## src/rtl/morse_key_decoder.sv

```systemverilog
// Morse receive decoder: synchronises and debounces a raw key, times marks/spaces against a dit unit, emits A..Z codes.
// Latency: char_valid rises 3 units after the last debounced release; no backpressure, pulses are one cycle and must be taken.
module morse_key_decoder #(
    parameter int UNIT_CYCLES = 12500000,
    parameter int DEB_CYCLES  = 500000,
    parameter int CNT_W       = 28
) (
    input  logic       iCLK,
    input  logic       rst,
    input  logic       key_n,
    input  logic       en,
    output logic       char_valid,
    output logic [4:0] char_code,
    output logic [4:0] sym_pattern,
    output logic [2:0] sym_len,
    output logic       word_gap,
    output logic       err,
    output logic       key_led,
    output logic       busy
);
    localparam int DEB_W = $clog2(DEB_CYCLES + 1);
    localparam logic [DEB_W-1:0] DEB_LAST = DEB_W'(DEB_CYCLES - 1);
    localparam logic [CNT_W-1:0] DASH_MIN = CNT_W'(2 * UNIT_CYCLES);
    localparam logic [CNT_W-1:0] EMIT_AT  = CNT_W'(3 * UNIT_CYCLES - 1);
    localparam logic [CNT_W-1:0] WORD_AT  = CNT_W'(7 * UNIT_CYCLES - 1);

    typedef enum logic [1:0] {IDLE, MARK, SPACE, GAP} state_t;

    state_t           state, state_nxt;
    logic             sync1, sync2, key_db, key_db_d;
    logic [DEB_W-1:0] deb_cnt;
    logic [CNT_W-1:0] cnt;
    logic [4:0]       pat;
    logic [2:0]       len;
    logic             ovf;
    logic             rise, fall, emit, push, wg_hit, sym_dash;
    logic [4:0]       code;

    function automatic logic [4:0] lookup(input logic [2:0] l, input logic [4:0] p);
        case ({l, p})
            {3'd2, 5'b00010}: return 5'd0;
            {3'd4, 5'b00001}: return 5'd1;
            {3'd4, 5'b00101}: return 5'd2;
            {3'd3, 5'b00001}: return 5'd3;
            {3'd1, 5'b00000}: return 5'd4;
            {3'd4, 5'b00100}: return 5'd5;
            {3'd3, 5'b00011}: return 5'd6;
            {3'd4, 5'b00000}: return 5'd7;
            {3'd2, 5'b00000}: return 5'd8;
            {3'd4, 5'b01110}: return 5'd9;
            {3'd3, 5'b00101}: return 5'd10;
            {3'd4, 5'b00010}: return 5'd11;
            {3'd2, 5'b00011}: return 5'd12;
            {3'd2, 5'b00001}: return 5'd13;
            {3'd3, 5'b00111}: return 5'd14;
            {3'd4, 5'b00110}: return 5'd15;
            {3'd4, 5'b01011}: return 5'd16;
            {3'd3, 5'b00010}: return 5'd17;
            {3'd3, 5'b00000}: return 5'd18;
            {3'd1, 5'b00001}: return 5'd19;
            {3'd3, 5'b00100}: return 5'd20;
            {3'd4, 5'b01000}: return 5'd21;
            {3'd3, 5'b00110}: return 5'd22;
            {3'd4, 5'b01001}: return 5'd23;
            {3'd4, 5'b01101}: return 5'd24;
            {3'd4, 5'b00011}: return 5'd25;
            default:          return 5'd31;
        endcase
    endfunction

    always_ff @(posedge iCLK) begin
        if (rst) begin
            sync1    <= 1'b0;
            sync2    <= 1'b0;
            key_db   <= 1'b0;
            key_db_d <= 1'b0;
            deb_cnt  <= '0;
        end else begin
            sync1    <= ~key_n;
            sync2    <= sync1;
            key_db_d <= key_db;
            if (sync2 == key_db) begin
                deb_cnt <= '0;
            end else if (deb_cnt == DEB_LAST) begin
                key_db  <= ~key_db;
                deb_cnt <= '0;
            end else begin
                deb_cnt <= deb_cnt + DEB_W'(1);
            end
        end
    end

    assign rise = key_db & ~key_db_d;
    assign fall = ~key_db & key_db_d;

    // cnt holds the number of cycles elapsed since the last debounced edge
    always_ff @(posedge iCLK) begin
        if (rst)              cnt <= '0;
        else if (rise | fall) cnt <= CNT_W'(1);
        else if (cnt != '1)   cnt <= cnt + CNT_W'(1);
    end

    assign sym_dash = (cnt >= DASH_MIN);
    assign code     = ovf ? 5'd31 : lookup(len, pat);

    always_comb begin
        state_nxt = state;
        emit      = 1'b0;
        push      = 1'b0;
        wg_hit    = 1'b0;
        if (!en) begin
            state_nxt = IDLE;
        end else begin
            case (state)
                IDLE:  if (rise) state_nxt = MARK;
                MARK:  if (fall) begin
                           push      = 1'b1;
                           state_nxt = SPACE;
                       end
                SPACE: if (cnt == EMIT_AT) begin
                           emit      = 1'b1;
                           state_nxt = rise ? MARK : GAP;
                       end else if (rise) begin
                           state_nxt = MARK;
                       end
                GAP:   if (rise) begin
                           state_nxt = MARK;
                       end else if (cnt == WORD_AT) begin
                           wg_hit    = 1'b1;
                           state_nxt = IDLE;
                       end
                default: state_nxt = IDLE;
            endcase
        end
    end

    always_ff @(posedge iCLK) begin
        if (rst) begin
            state       <= IDLE;
            pat         <= '0;
            len         <= '0;
            ovf         <= 1'b0;
            char_valid  <= 1'b0;
            char_code   <= 5'd31;
            sym_pattern <= '0;
            sym_len     <= '0;
            word_gap    <= 1'b0;
            err         <= 1'b0;
        end else begin
            state      <= state_nxt;
            char_valid <= emit;
            word_gap   <= wg_hit;
            err        <= emit && (code == 5'd31);
            if (!en) begin
                pat <= '0;
                len <= '0;
                ovf <= 1'b0;
            end else if (emit) begin
                sym_pattern <= pat;
                sym_len     <= len;
                char_code   <= code;
                pat         <= '0;
                len         <= '0;
                ovf         <= 1'b0;
            end else if (push) begin
                // a sixth symbol cannot be stored; the letter is flagged instead
                if (len < 3'd5) begin
                    pat <= pat | (5'(sym_dash) << len);
                    len <= len + 3'd1;
                end else begin
                    ovf <= 1'b1;
                end
            end
        end
    end

    assign key_led = key_db;
    assign busy    = (state == MARK) || (state == SPACE);
endmodule

```

## config.mk

```make
export PLATFORM = asap7
export DESIGN_NAME = morse_key_decoder
export DESIGN_NICKNAME = d
export VERILOG_FILES = /design/src/rtl/morse_key_decoder.sv
export SDC_FILE = /design/constraint.sdc
export NUM_CORES = 1
export LEC_CHECK = 0
export BUFFER_PORTS_ARGS = -buffer_cell BUFx4_ASAP7_75t_R
export CAP_MARGIN = 20
export CORE_MARGIN = 1.5
export CORE_UTILIZATION = 65
export CORNER = WC
export CTS_BUF_LIST = BUFx16f_ASAP7_75t_R
export CTS_CLUSTER_SIZE = 12
export DETAILED_ROUTE_END_ITERATION = 16
export PLACE_DENSITY = 0.86
export SETUP_SLACK_MARGIN = 50.0
export SLEW_MARGIN = 0
export SYNTH_ARGS = -nofsm -noshare
export SYNTH_HDL_FRONTEND = slang
export SYNTH_SLANG_ARGS = --single-unit
```

## constraint.sdc

```tcl
# times in ps, capacitances in fF
create_clock -name iCLK -period 1030 [get_ports iCLK]
set_input_delay 206 -clock iCLK [delete_from_list [all_inputs] [get_ports iCLK]]
set_output_delay 206 -clock iCLK [all_outputs]
set_load 1 [all_outputs]
```

After elaboration in Yosys (flattened, before gate mapping)

Cells that the tools add are included.

Reductions and logical operators: 14
Mux-type cells: 18
Shifts and indexed selects: 1
Order comparisons: 2
Equality and inequality tests: 37
$add $sub $neg: 3
Bitwise gates (word level): 11

Operator list:

| kind                                                                    | number |
|---|---|
| 5-bit one-hot mux with 26 select lines                                  | 1 |
| 8-bit by 7-bit == test with 1-bit output, second input constant         | 12 |
| 8-bit == test, second input constant                                    | 12 |
| 28-bit by 1-bit adder with 28-bit output, second input constant         | 1 |
| 28-bit by 26-bit == test with 1-bit output, second input constant       | 1 |
| 28-bit by 27-bit == test with 1-bit output, second input constant       | 1 |
| 28-bit by 25-bit >= comparator with 1-bit output, second input constant | 1 |
| 28-bit != test, second input constant                                   | 1 |
| 19-bit by 1-bit adder with 19-bit output, second input constant         | 1 |
| 19-bit == test, second input constant                                   | 1 |
| 8-bit by 6-bit == test with 1-bit output, second input constant         | 2 |
| 2-bit 2-to-1 mux                                                        | 6 |
| 2-bit AND reduction                                                     | 5 |
| 1-bit 2-to-1 mux                                                        | 9 |
| 2-bit one-hot mux with 4 select lines                                   | 1 |
| 1-bit inverter                                                          | 7 |
| 3-bit OR reduction                                                      | 2 |
| 5-bit == test, second input constant                                    | 1 |
| 5-bit 2-to-1 mux                                                        | 1 |
| 5-bit OR                                                                | 1 |
| 1-bit by 3-bit left shift with 5-bit output                             | 1 |
| 2-bit == test, second input constant                                    | 2 |
| 2-bit OR reduction                                                      | 2 |
| 4-bit OR reduction                                                      | 1 |
| 12 further kinds                                                        | 13 |

Flip-flop bits (word level): 78
Output and inout bits: 18

Depth between registers and ports, before layout

Gate-level depths: netlist of run 1.

Word-level depth: 6
Mapped depth: 9
Depth with buffers taken out: 6

Worst setup path before layout of run 1

No wires, ideal clock.

Path type: input -> register
Start point: in en
End point: reg len[1]
Data arrival time: 465.2 ps
Buffers on the path: 0
Data required time: 1000.0 ps
Setup slack: 534.8 ps
Setup time: 30.0 ps
Stages: 6
Cells stage by stage: INVx1 -> OR5x1 -> OR2x2 -> NOR2x1 -> XNOR2x2 -> NOR2x1

Word-level cells in the longest chain between the ends: 2
Elaborated cells between the ends (all ways): 5

RTL lines:

| item                                                                              | line | source |
|---|---|---|
| from (decl)                                                                       | 11   | `input logic en,` |
| 1-bit 2-to-1 mux / 1-bit inverter (equally long branches)                         | --   |  |
| 3-bit OR reduction (no source line) / 2-bit AND reduction (equally long branches) | --   |  |
| to (signal assigned)                                                              | 169  | `len <= len + 3'd1;` |
| to (decl)                                                                         | 34   | `logic [2:0] len;` |

Parallel ways exist; a longest one is shown, timed or not.
A chain may end at the register's enable or synchronous reset.

Worst setup path in the final report of run 1

Start point: reg cnt[18]
End point: reg char_code[4]

Word-level cells in the longest chain between the ends: 5

RTL lines:

| item                                       | line | source |
|---|---|---|
| from (decl)                                | 32   | `logic [CNT_W-1:0] cnt;` |
| from (signal assigned)                     | 100  | `else if (cnt != '1) cnt <= cnt + CNT_W'(1);` |
| 28-bit by 26-bit == test with 1-bit output | 120  | `SPACE: if (cnt == EMIT_AT) begin` |
| 1-bit 2-to-1 mux                           | 120  |  |
| 1-bit 2-to-1 mux                           | 114  | `case (state)` |
| 1-bit 2-to-1 mux                           | 111  | `if (!en) begin` |
| 2-bit AND reduction (no source line)       | --   |  |
| to (signal assigned)                       | 161  | `char_code <= code;` |
| to (decl)                                  | 13   | `output logic [4:0] char_code,` |

Every way passes these cells.

==> flow_summary.toml, run 1 <==
[global_route]
grtUsageTotal = 0.07881
grt_max_degree = 26
globalRouteOverflowTotal = 0
grt_pass1_vias = 3914
grt_first_pass_wirelength_um = 1765

[floorplanning]
start_util = 0.6786
io_pins = 22
die_h_um = 12.82
die_x_um = 12.82
die_area_um2 = 164.3
rows = 35
coreArea_um2 = 92.36

[setup_path]
crit_family = "simple AND/OR/NAND/NOR gates"
cp_cell_sequence = "OR2x2 -> OR5x1 -> OR5x1 -> NOR3x1 -> OR3x1 -> OA31x2"
end_kind = "register"
startpoint_type = "register"
crit_fanout = 22
crit_slowest_cell = "NOR3x1"
cp.required_ps = 1075
cpPeakStageDelay_ps = 125
worstPathArrival_ps = 609
crit_top_cell = "OR5x1"
critPathBufInv = 0
critPathKind = "register to register"

[clock_network]
cts_tree = "done"
clkTransAtPathRegs_ps = 17
ctsHoldBuffers = 0
clock_sinks = 78
cts-root-buf = "BUFx16f"
cts_setup_buffers = 0
cts_buffers = 9
clock_latency_ps = 66
cts_max_level = 3
cts_buffer_depth = 2
cts_resized = 0

[placed_design]
dp_hpwl_um = 766.2
place_area_um2 = 63.90
place_ws_ps = 461.8
gp_congestion = 0.5243
port_buffers = 21

[synth]
yosysWarnings = 1
syn_nets = 510
syn_area_um2 = 62.68
seq_area_frac_synth = 0.3629
netlist_instances = 506
dominantRegCellSynth = "DFFHQNx1"
yosys-top-cells-area = "DFFHQNx1 (36%), AND3x1 (5.4%), NAND2x1 (5.2%), OR3x1 (5.0%), INVx1 (4.0%)"
synth_top_cell_area_share = 0.3629
synth-async-reset-ratio = 0
synth_cell_types = 36
yosysTopAreaCell = "DFFHQNx1"
ys_ff_latch = 78
avgSynthCellArea_um2 = 0.1239

[sta]
rsz0062_at_grt = "false"
fin_tns_setup_ps = 0
timing.final.ws_setup_ps = 465.9
worst_pin_slew_ps = 257.0
fin_skew_ps = 5.855
hold_viol = 0
max_freq_mhz = 1773
max_slew_margin = 0.1968
fin_crit_sh = 0.5477
hold_ws_ps = 70.92
setup_viol = 0
slew_viol_final = 0
period_minus_slack_ps = 564.1

[pwr]
irDropWorstVdd_v = 0.001472
leakage_nw = 957.1
finalPower_mw = 0.1655
power-per-cell-area_nw_per_um2 = 2420

[run_status]
status = "complete, no violations"

[layout]
nNetsFinal = 505
final_common_cell = "DFFHQNx1"
syn2layout_area_growth_pct = 9.142
final_area_um2 = 68.41
drive_gt1_frac = 0.2787
mostFrequentLayoutCells = "DFFHQNx1 (78), INVx1 (57), AND3x1 (39)"
diodes = 0

[drt]
wl_per_cell_um = 1.858
route.vias.total = 4416
totalWireLength_um = 1070
firstDrtPassIters = 4
ant_nets = 0
wl_m2_um = 449
drc = 0
top_layer = "M5"
wl_m3_um = 509
wl_m4_um = 94
vias_per_cell = 7.667
drt-initial-drc-count = 116

[min_path]
hold_path_class = "register to register"

[run]
cap_violations = 0
[stage by stage]
| step | utilization | std cells |
|---|---|---|
| CTS | 0.7406 | 576 |
| detailed placement | 0.6919 | 560 |
| global placement | 0.6919 | 560 |
| global route | 0.7406 | 576 |
| floorplan | - | 506 |
| finish | 0.7406 | 576 |
[worst paths after layout]
path / start / endpoint / slack [ps] / depth (start not counted)
worst min-delay path: sync1$_SDFF_PP0_ / sync2$_SDFF_PP0_ / 71 / 1
worst max-delay path: cnt[18]$_SDFFE_PP0P_ / char_code[4]$_SDFFE_PP1P_ / 466 / 6
worst max register to register: cnt[18]$_SDFFE_PP0P_ / char_code[4]$_SDFFE_PP1P_ / 466 / 6
worst min register to register: sync1$_SDFF_PP0_ / sync2$_SDFF_PP0_ / 71 / 1
[cells by family after synthesis]
family	synth area share
simple gates	0.3568
buf+inv	0.08700
compound gates	0.1447
flops	0.3629
xor+xnor	0.04862
[cells in the mapped netlist (all sizes together) (6+ instances only)]
master	n
AND2	28
AND3	40
AND4	11
AO21	10
AOI21	11
BUF	37
DFFHQN	78
INV	57
NAND2	37
NOR2	21
OA21	17
OA211	21
OAI21	14
OR2	13
OR3	36
OR4	23
OR5	17
XNOR2	13
XOR2	6
[layout make-up]
type / count / area (um2)
multi-input cells: 334 / 34.48
fillers: 410 / 23.95
flip-flops and latches: 78 / 22.74
clock buffers: 10 / 3.208
inverters: 57 / 2.493
repair buffers: 21 / 2.143
well taps: 70 / 2.041
clock inverters: 6 / 1.298
[worst register-to-register path, delay by kind of cell (launching register included)]
kind	cells	stage delay, ps
and+or+nand+nor	5	398
AOI/OAI and AO/OA	1	40
DFF	1	105
[flip-flops by register name, summed over array words and instances (netlist names), 2 cells and up]
name,cells
cnt,28
sym_len,3
state,2
pat,5
sym_pattern,5
len,3
char_code,5
deb_cnt,19
[metal layers]
layer  track usage  up-vias
M1               -     1738
M2          0.1953     2400
M3          0.1518      255
M6               0        0
M7               0        -
M4         0.01765       23
M5         0.01815        0
[report_power, final]
| group | switching [mW] | internal (mW) | leakage, nW |
|---|---|---|---|
| sequential | 0.000309 | 0.0715 | 201 |
| clock | 0.0342 | 0.0556 | 83.1 |
| combinational | 0.00171 | 0.00115 | 673 |
| total | 0.0363 | 0.128 | 957 |
(Power assumes the default switching activity.)
==> run 2: changes to the inputs <==
CORE_UTILIZATION = 56   (was 65)
PLACE_DENSITY = 0.79   (was 0.86)
clock period = 470 ps   (was 1030 ps; I/O delays follow)
==> run 2 against run 1 <==
Effect of this change:
- via count rose by 10%
- sequential cell count did not move
- first-iteration DRC count rose by 6.0%
- non-clock buffer count rose by 113
- critical path depth did not move
- clock skew fell by 0.76 ps
- die area rose by 12%
- cell count rose by 20%
- worst setup slack got worse by 460 ps
- hold slack got worse by 18 ps
- register-to-register slack got worse by 460 ps
- highest routed layer unchanged
==> flow_summary.toml, run 2 (synthesis gave the netlist of run 1 again) <==
[drt]
totalWireLength_um = 1233
drt-initial-drc-count = 123
drc = 0
ant_nets = 0
firstDrtPassIters = 4
vias_per_cell = 7.035
wl_per_cell_um = 1.782
route.vias.total = 4868

[layout]
top_register = "cnt"
top_regs = "cnt (28), deb_cnt (19)"
final_common_cell = "DFFHQNx1"
largest_reg_flops = 28
drive_gt1_frac = 0.4399
diodes = 0
mostFrequentLayoutCells = "DFFHQNx1 (77), BUFx2 (70), INVx1 (57)"
nFillCells = 514
nNetsFinal = 618
syn2layout_area_growth_pct = 24.96
final_util = 0.7250

[sta]
rsz0062_at_grt = "true"
setup_viol = 0
fin_tns_setup_ps = 0
max_freq_mhz = 2144
fin_crit_sh = 0.9923
hold_viol = 0
max_slew_margin = 0.5748
worst_pin_slew_ps = 136.1
period_minus_slack_ps = 466.4
fin_skew_ps = 5.094
slew_viol_final = 0

[setup_path]
critPathKind = "register to register"
startpoint_type = "register"
crit_fanout = 4
r2r_cells = 6
cp.required_ps = 514
timing.rr.start = "deb_cnt[3]$_SDFF_PP0_"
crit_start = "deb_cnt[3]$_SDFF_PP0_"
worstPathArrival_ps = 510
end_kind = "register"

[pwr]
leakage_nw = 1220
irDropWorstVdd_v = 0.002584
finalPower_mw = 0.3309
power-per-cell-area_nw_per_um2 = 4224

[clock_network]
clock_sinks = 78
cts_tree = "done"
clock_latency_ps = 66
cts_buffers = 9
clkTransAtPathRegs_ps = 15
cts_buffer_depth = 2
cts_max_level = 3
cts-root-buf = "BUFx16f"

[run]
cap_violations = 0

[global_route]
grt_max_degree = 26
grt_first_pass_wirelength_um = 1963
grt_pass1_vias = 4405
grtUsageTotal = 0.08071
globalRouteOverflowTotal = 0

[min_path]
hold_depth = 2
min_from = "key_n"
hold_path_class = "input port to register"

[floorplanning]
die_h_um = 13.58
rows = 38
die_x_um = 13.58
io_pins = 22
die_area_um2 = 184.4
start_util = 0.5802
coreArea_um2 = 108.0

[run_status]
status = "complete, no violations"

[placed_design]
gp_congestion = 0.5476
port_buffers = 21
dp_hpwl_um = 843.1
-- run 2: changes by cell type in the layout (fill, tap and decap cells not counted), moves of 3 or more --
| cell | previous run | this run |
|---|---|---|
| BUFx3 | 0 | 28 |
| BUFx6f | 0 | 15 |
| BUFx2 | 0 | 70 |
| NAND2x1 | 37 | 32 |
| NAND2x2 | 0 | 5 |
| OR3x1 | 36 | 33 |
| NOR2x2 | 0 | 3 |
| OR3x2 | 0 | 3 |
| NOR2x1 | 21 | 18 |
-- run 2: area by class of cell --
| cell class | count | area [um2] | area share |
|---|---|---|---|
| multi-input combinational | 334 | 35.82 | 0.4574 |
| sequential | 78 | 22.76 | 0.2906 |
| timing repair buffer | 134 | 11.88 | 0.1517 |
| clock buffer | 9 | 2.887 | 0.03686 |
| inverter | 57 | 2.522 | 0.03220 |
| tap | 76 | 2.216 | 0.02829 |
| clock inverter | 4 | 0.2333 | 0.002978 |
-- run 2: per-stage QoR --
stage               worst slack [ps]  hold WS, ps  instance area (um2)  cells
CTS                            14.76        51.56                76.12    680
global placement               4.760        72.70                68.85    624
floorplan                     -23.55        71.62                63.15    506
global route                 -0.1100        50.35                78.32    692
detailed placement            -1.148        73.24                68.85    624
finish                         3.628        52.53                78.32    692
-- run 2: worst paths after layout --
check                                 to  slack [ps]
setup / recovery  deb_cnt[16]$_SDFF_PP0_           4
hold / removal          sync1$_SDFF_PP0_          53
setup reg to reg  deb_cnt[16]$_SDFF_PP0_           4
hold reg to reg         sync2$_SDFF_PP0_          75
-- run 2: per-layer routing --
metal	wire length, um	vias to the layer above	GRT usage
M7	0	-	0
M6	0	0	0
M5	18	0	0.02123
M4	80	25	0.02089
M3	685	247	0.1779
M2	447	2637	0.1688
M1	-	1959	-
-- run 2: worst max-delay path, stage by stage, from the launching register on --
cell and delay (ps):
DFFHQNx1 80, OR5x2 92, OR5x2 93, OR2x6 48, OR4x1 67, NAND2x1 22
AND3x2 43
-- run 2: report_power, final --
group / switching, mW / internal (mW) / total [mW]
Clock: 0.0594 / 0.104 / 0.164
Combinational: 0.00463 / 0.00365 / 0.00923
Sequential: 0.000488 / 0.157 / 0.158
Total: 0.0645 / 0.265 / 0.331
-- run 2: timing repair --
item                                    4_1_cts  5_1_grt
pin swaps                                    40       32
setup buffers                                41       10
endpoints found under the setup margin       64       69
hold buffers                                  0        0
gates cloned                                  2        2
gates resized for setup                      39       24
==> run 3: changes to the inputs <==
==> constraint.sdc (replaced) <==
# times in ps, capacitances in fF
create_clock -name iCLK -period 470 [get_ports iCLK]
set_input_delay 47 -clock iCLK [delete_from_list [all_inputs] [get_ports iCLK]]
set_output_delay 47 -clock iCLK [all_outputs]
set_load 1 [all_outputs]
==> run 3 against run 2 <==
Effect of this change:
- non-clock buffer count fell by 1
- wire length down 0.41%
- die area stayed put
- sequential share of layout area hardly changed
- largest cell class unchanged
==> flow_summary.toml, run 3 (synthesis gave the netlist of run 1 again) <==
[run_status]
status = "complete, no violations"

[pwr]
pwr-share-comb = 0.027
leakage_nw = 1220
finalPower_mw = 0.3458
irDropWorstVdd_v = 0.002915
p_seq_frac = 0.456
power-per-cell-area_nw_per_um2 = 4408
p_int_mw = 0.2768
switching_share = 0.1961
clkPwrFrac = 0.517
p_switching_mw = 0.06781

[sta]
fin_crit_sh = 0.9706
worst_pin_slew_ps = 109.1
timing.final.ws_setup_ps = 13.81
hold_viol = 0
slew_viol_final = 0
max_freq_mhz = 2192
period_minus_slack_ps = 456.2
fin_skew_ps = 5.989
rsz0062_at_grt = "true"
setup_viol = 0
max_slew_margin = 0.6590

[global_route]
globalRouteOverflowTotal = 0
grtUsageTotal = 0.08027
grt_first_pass_wirelength_um = 1965
grt_pass1_vias = 4455
grt_max_degree = 20

[layout]
final_util = 0.7262
finalNonFillerCells = 693
top_register = "cnt"
largest_reg_flops = 28
drive_gt1_frac = 0.4473
top_regs = "cnt (28), deb_cnt (19)"
diodes = 0
final_common_cell = "DFFHQNx1"
nFillCells = 488
syn2layout_area_growth_pct = 25.17
multiInputGateArea_um2 = 35.85
register_area_um2 = 22.77
nNetsFinal = 617
mostFrequentLayoutCells = "DFFHQNx1 (76), BUFx2 (73), INVx1 (55)"

[drt]
route.vias.total = 4910
firstDrtPassIters = 3
wl_per_cell_um = 1.772
ant_nets = 0
totalWireLength_um = 1228
vias_per_cell = 7.085
drc = 0
drt-initial-drc-count = 84

[setup_path]
startpoint_type = "register"
cp.required_ps = 514
worstPathArrival_ps = 501
critPathKind = "register to register"
crit_fanout = 8
end_kind = "register"

[clock_network]
clock_latency_ps = 67
cts_buffer_depth = 2
cts_buffers = 9
cts-root-buf = "BUFx16f"
cts_max_level = 3
clock_sinks = 78
clkTransAtPathRegs_ps = 17
cts_tree = "done"

[floorplanning]
die_x_um = 13.58
start_util = 0.5802
io_pins = 22
rows = 38
coreArea_um2 = 108.0
die_area_um2 = 184.4
die_h_um = 13.58

[run]
cap_violations = 0

[placed_design]
place_ws_ps = -1.240
gp_congestion = 0.5506
port_buffers = 21
dp_hpwl_um = 852.6
dp.cells = 625

[min_path]
hold_path_class = "input port to register"
## run 3: changes by cell type in the layout (fill, tap and decap cells not counted), sizes merged
cell	change
INV	+1
## run 3: power by group through the flow
| stage | Clock [mW] | Combinational (mW) | Sequential (mW) |
|---|---|---|---|
| after floorplan | 0 | 0.00638 | 0.162 |
| after global placement | 0 | 0.00829 | 0.162 |
| after detailed placement | 0 | 0.00841 | 0.162 |
| after CTS | 0.179 | 0.00921 | 0.158 |
| after global routing | 0.184 | 0.00975 | 0.158 |
| final | 0.179 | 0.00933 | 0.158 |
## run 3: routing by layer
layer,wire (um),track usage
M2,460,0.1662
M3,651,0.1763
M4,79,0.02219
M5,37,0.02257
M6,0,0
M7,0,0
## run 3: what timing repair did
| item | 4_1_cts | 5_1_grt |
|---|---|---|
| resized for setup | 45 | 14 |
| pin swaps | 46 | 28 |
| hold buffers | 0 | 0 |
| setup buffers | 36 | 14 |
| cloned | 3 | 0 |
| setup endpoints to repair | 65 | 68 |
## run 3: worst paths after layout
path / startpoint / end / slack, ps / cells past startpoint
max: cnt[12]$_SDFFE_PP0P_ / cnt[2]$_SDFFE_PP0P_ / 14 / 7
min: key_n / sync1$_SDFF_PP0_ / 4 / 2
max reg2reg: cnt[12]$_SDFFE_PP0P_ / cnt[2]$_SDFFE_PP0P_ / 14 / 7
min reg2reg: sync1$_SDFF_PP0_ / sync2$_SDFF_PP0_ / 74 / 1
## run 3: stage by stage
step	TNS, ps	hold slack [ps]	cell area, um2
after global routing	0	3.441	78.46
final	0	3.707	78.46
after detailed placement	-1.240	72.79	68.98
after floorplan	-34.39	42.35	63.15
after CTS	0	2.262	76.63
after global placement	0	72.61	68.98
## run 3: area by class of cell
class	count	area share
multi-input combinational	334	0.4570
sequential	78	0.2903
timing repair buffer	133	0.1476
clock buffer	10	0.04088
inverter	57	0.03234
tap	76	0.02825
clock inverter	5	0.003717
## run 3: critical path, stage by stage (launching register included)
cell	delay, ps
DFFHQNx1	86
BUFx3	40
OR4x1	52
OR3x1	56
OR3x2	79
AND3x2	47
XNOR2x2	45
AND2x2	28
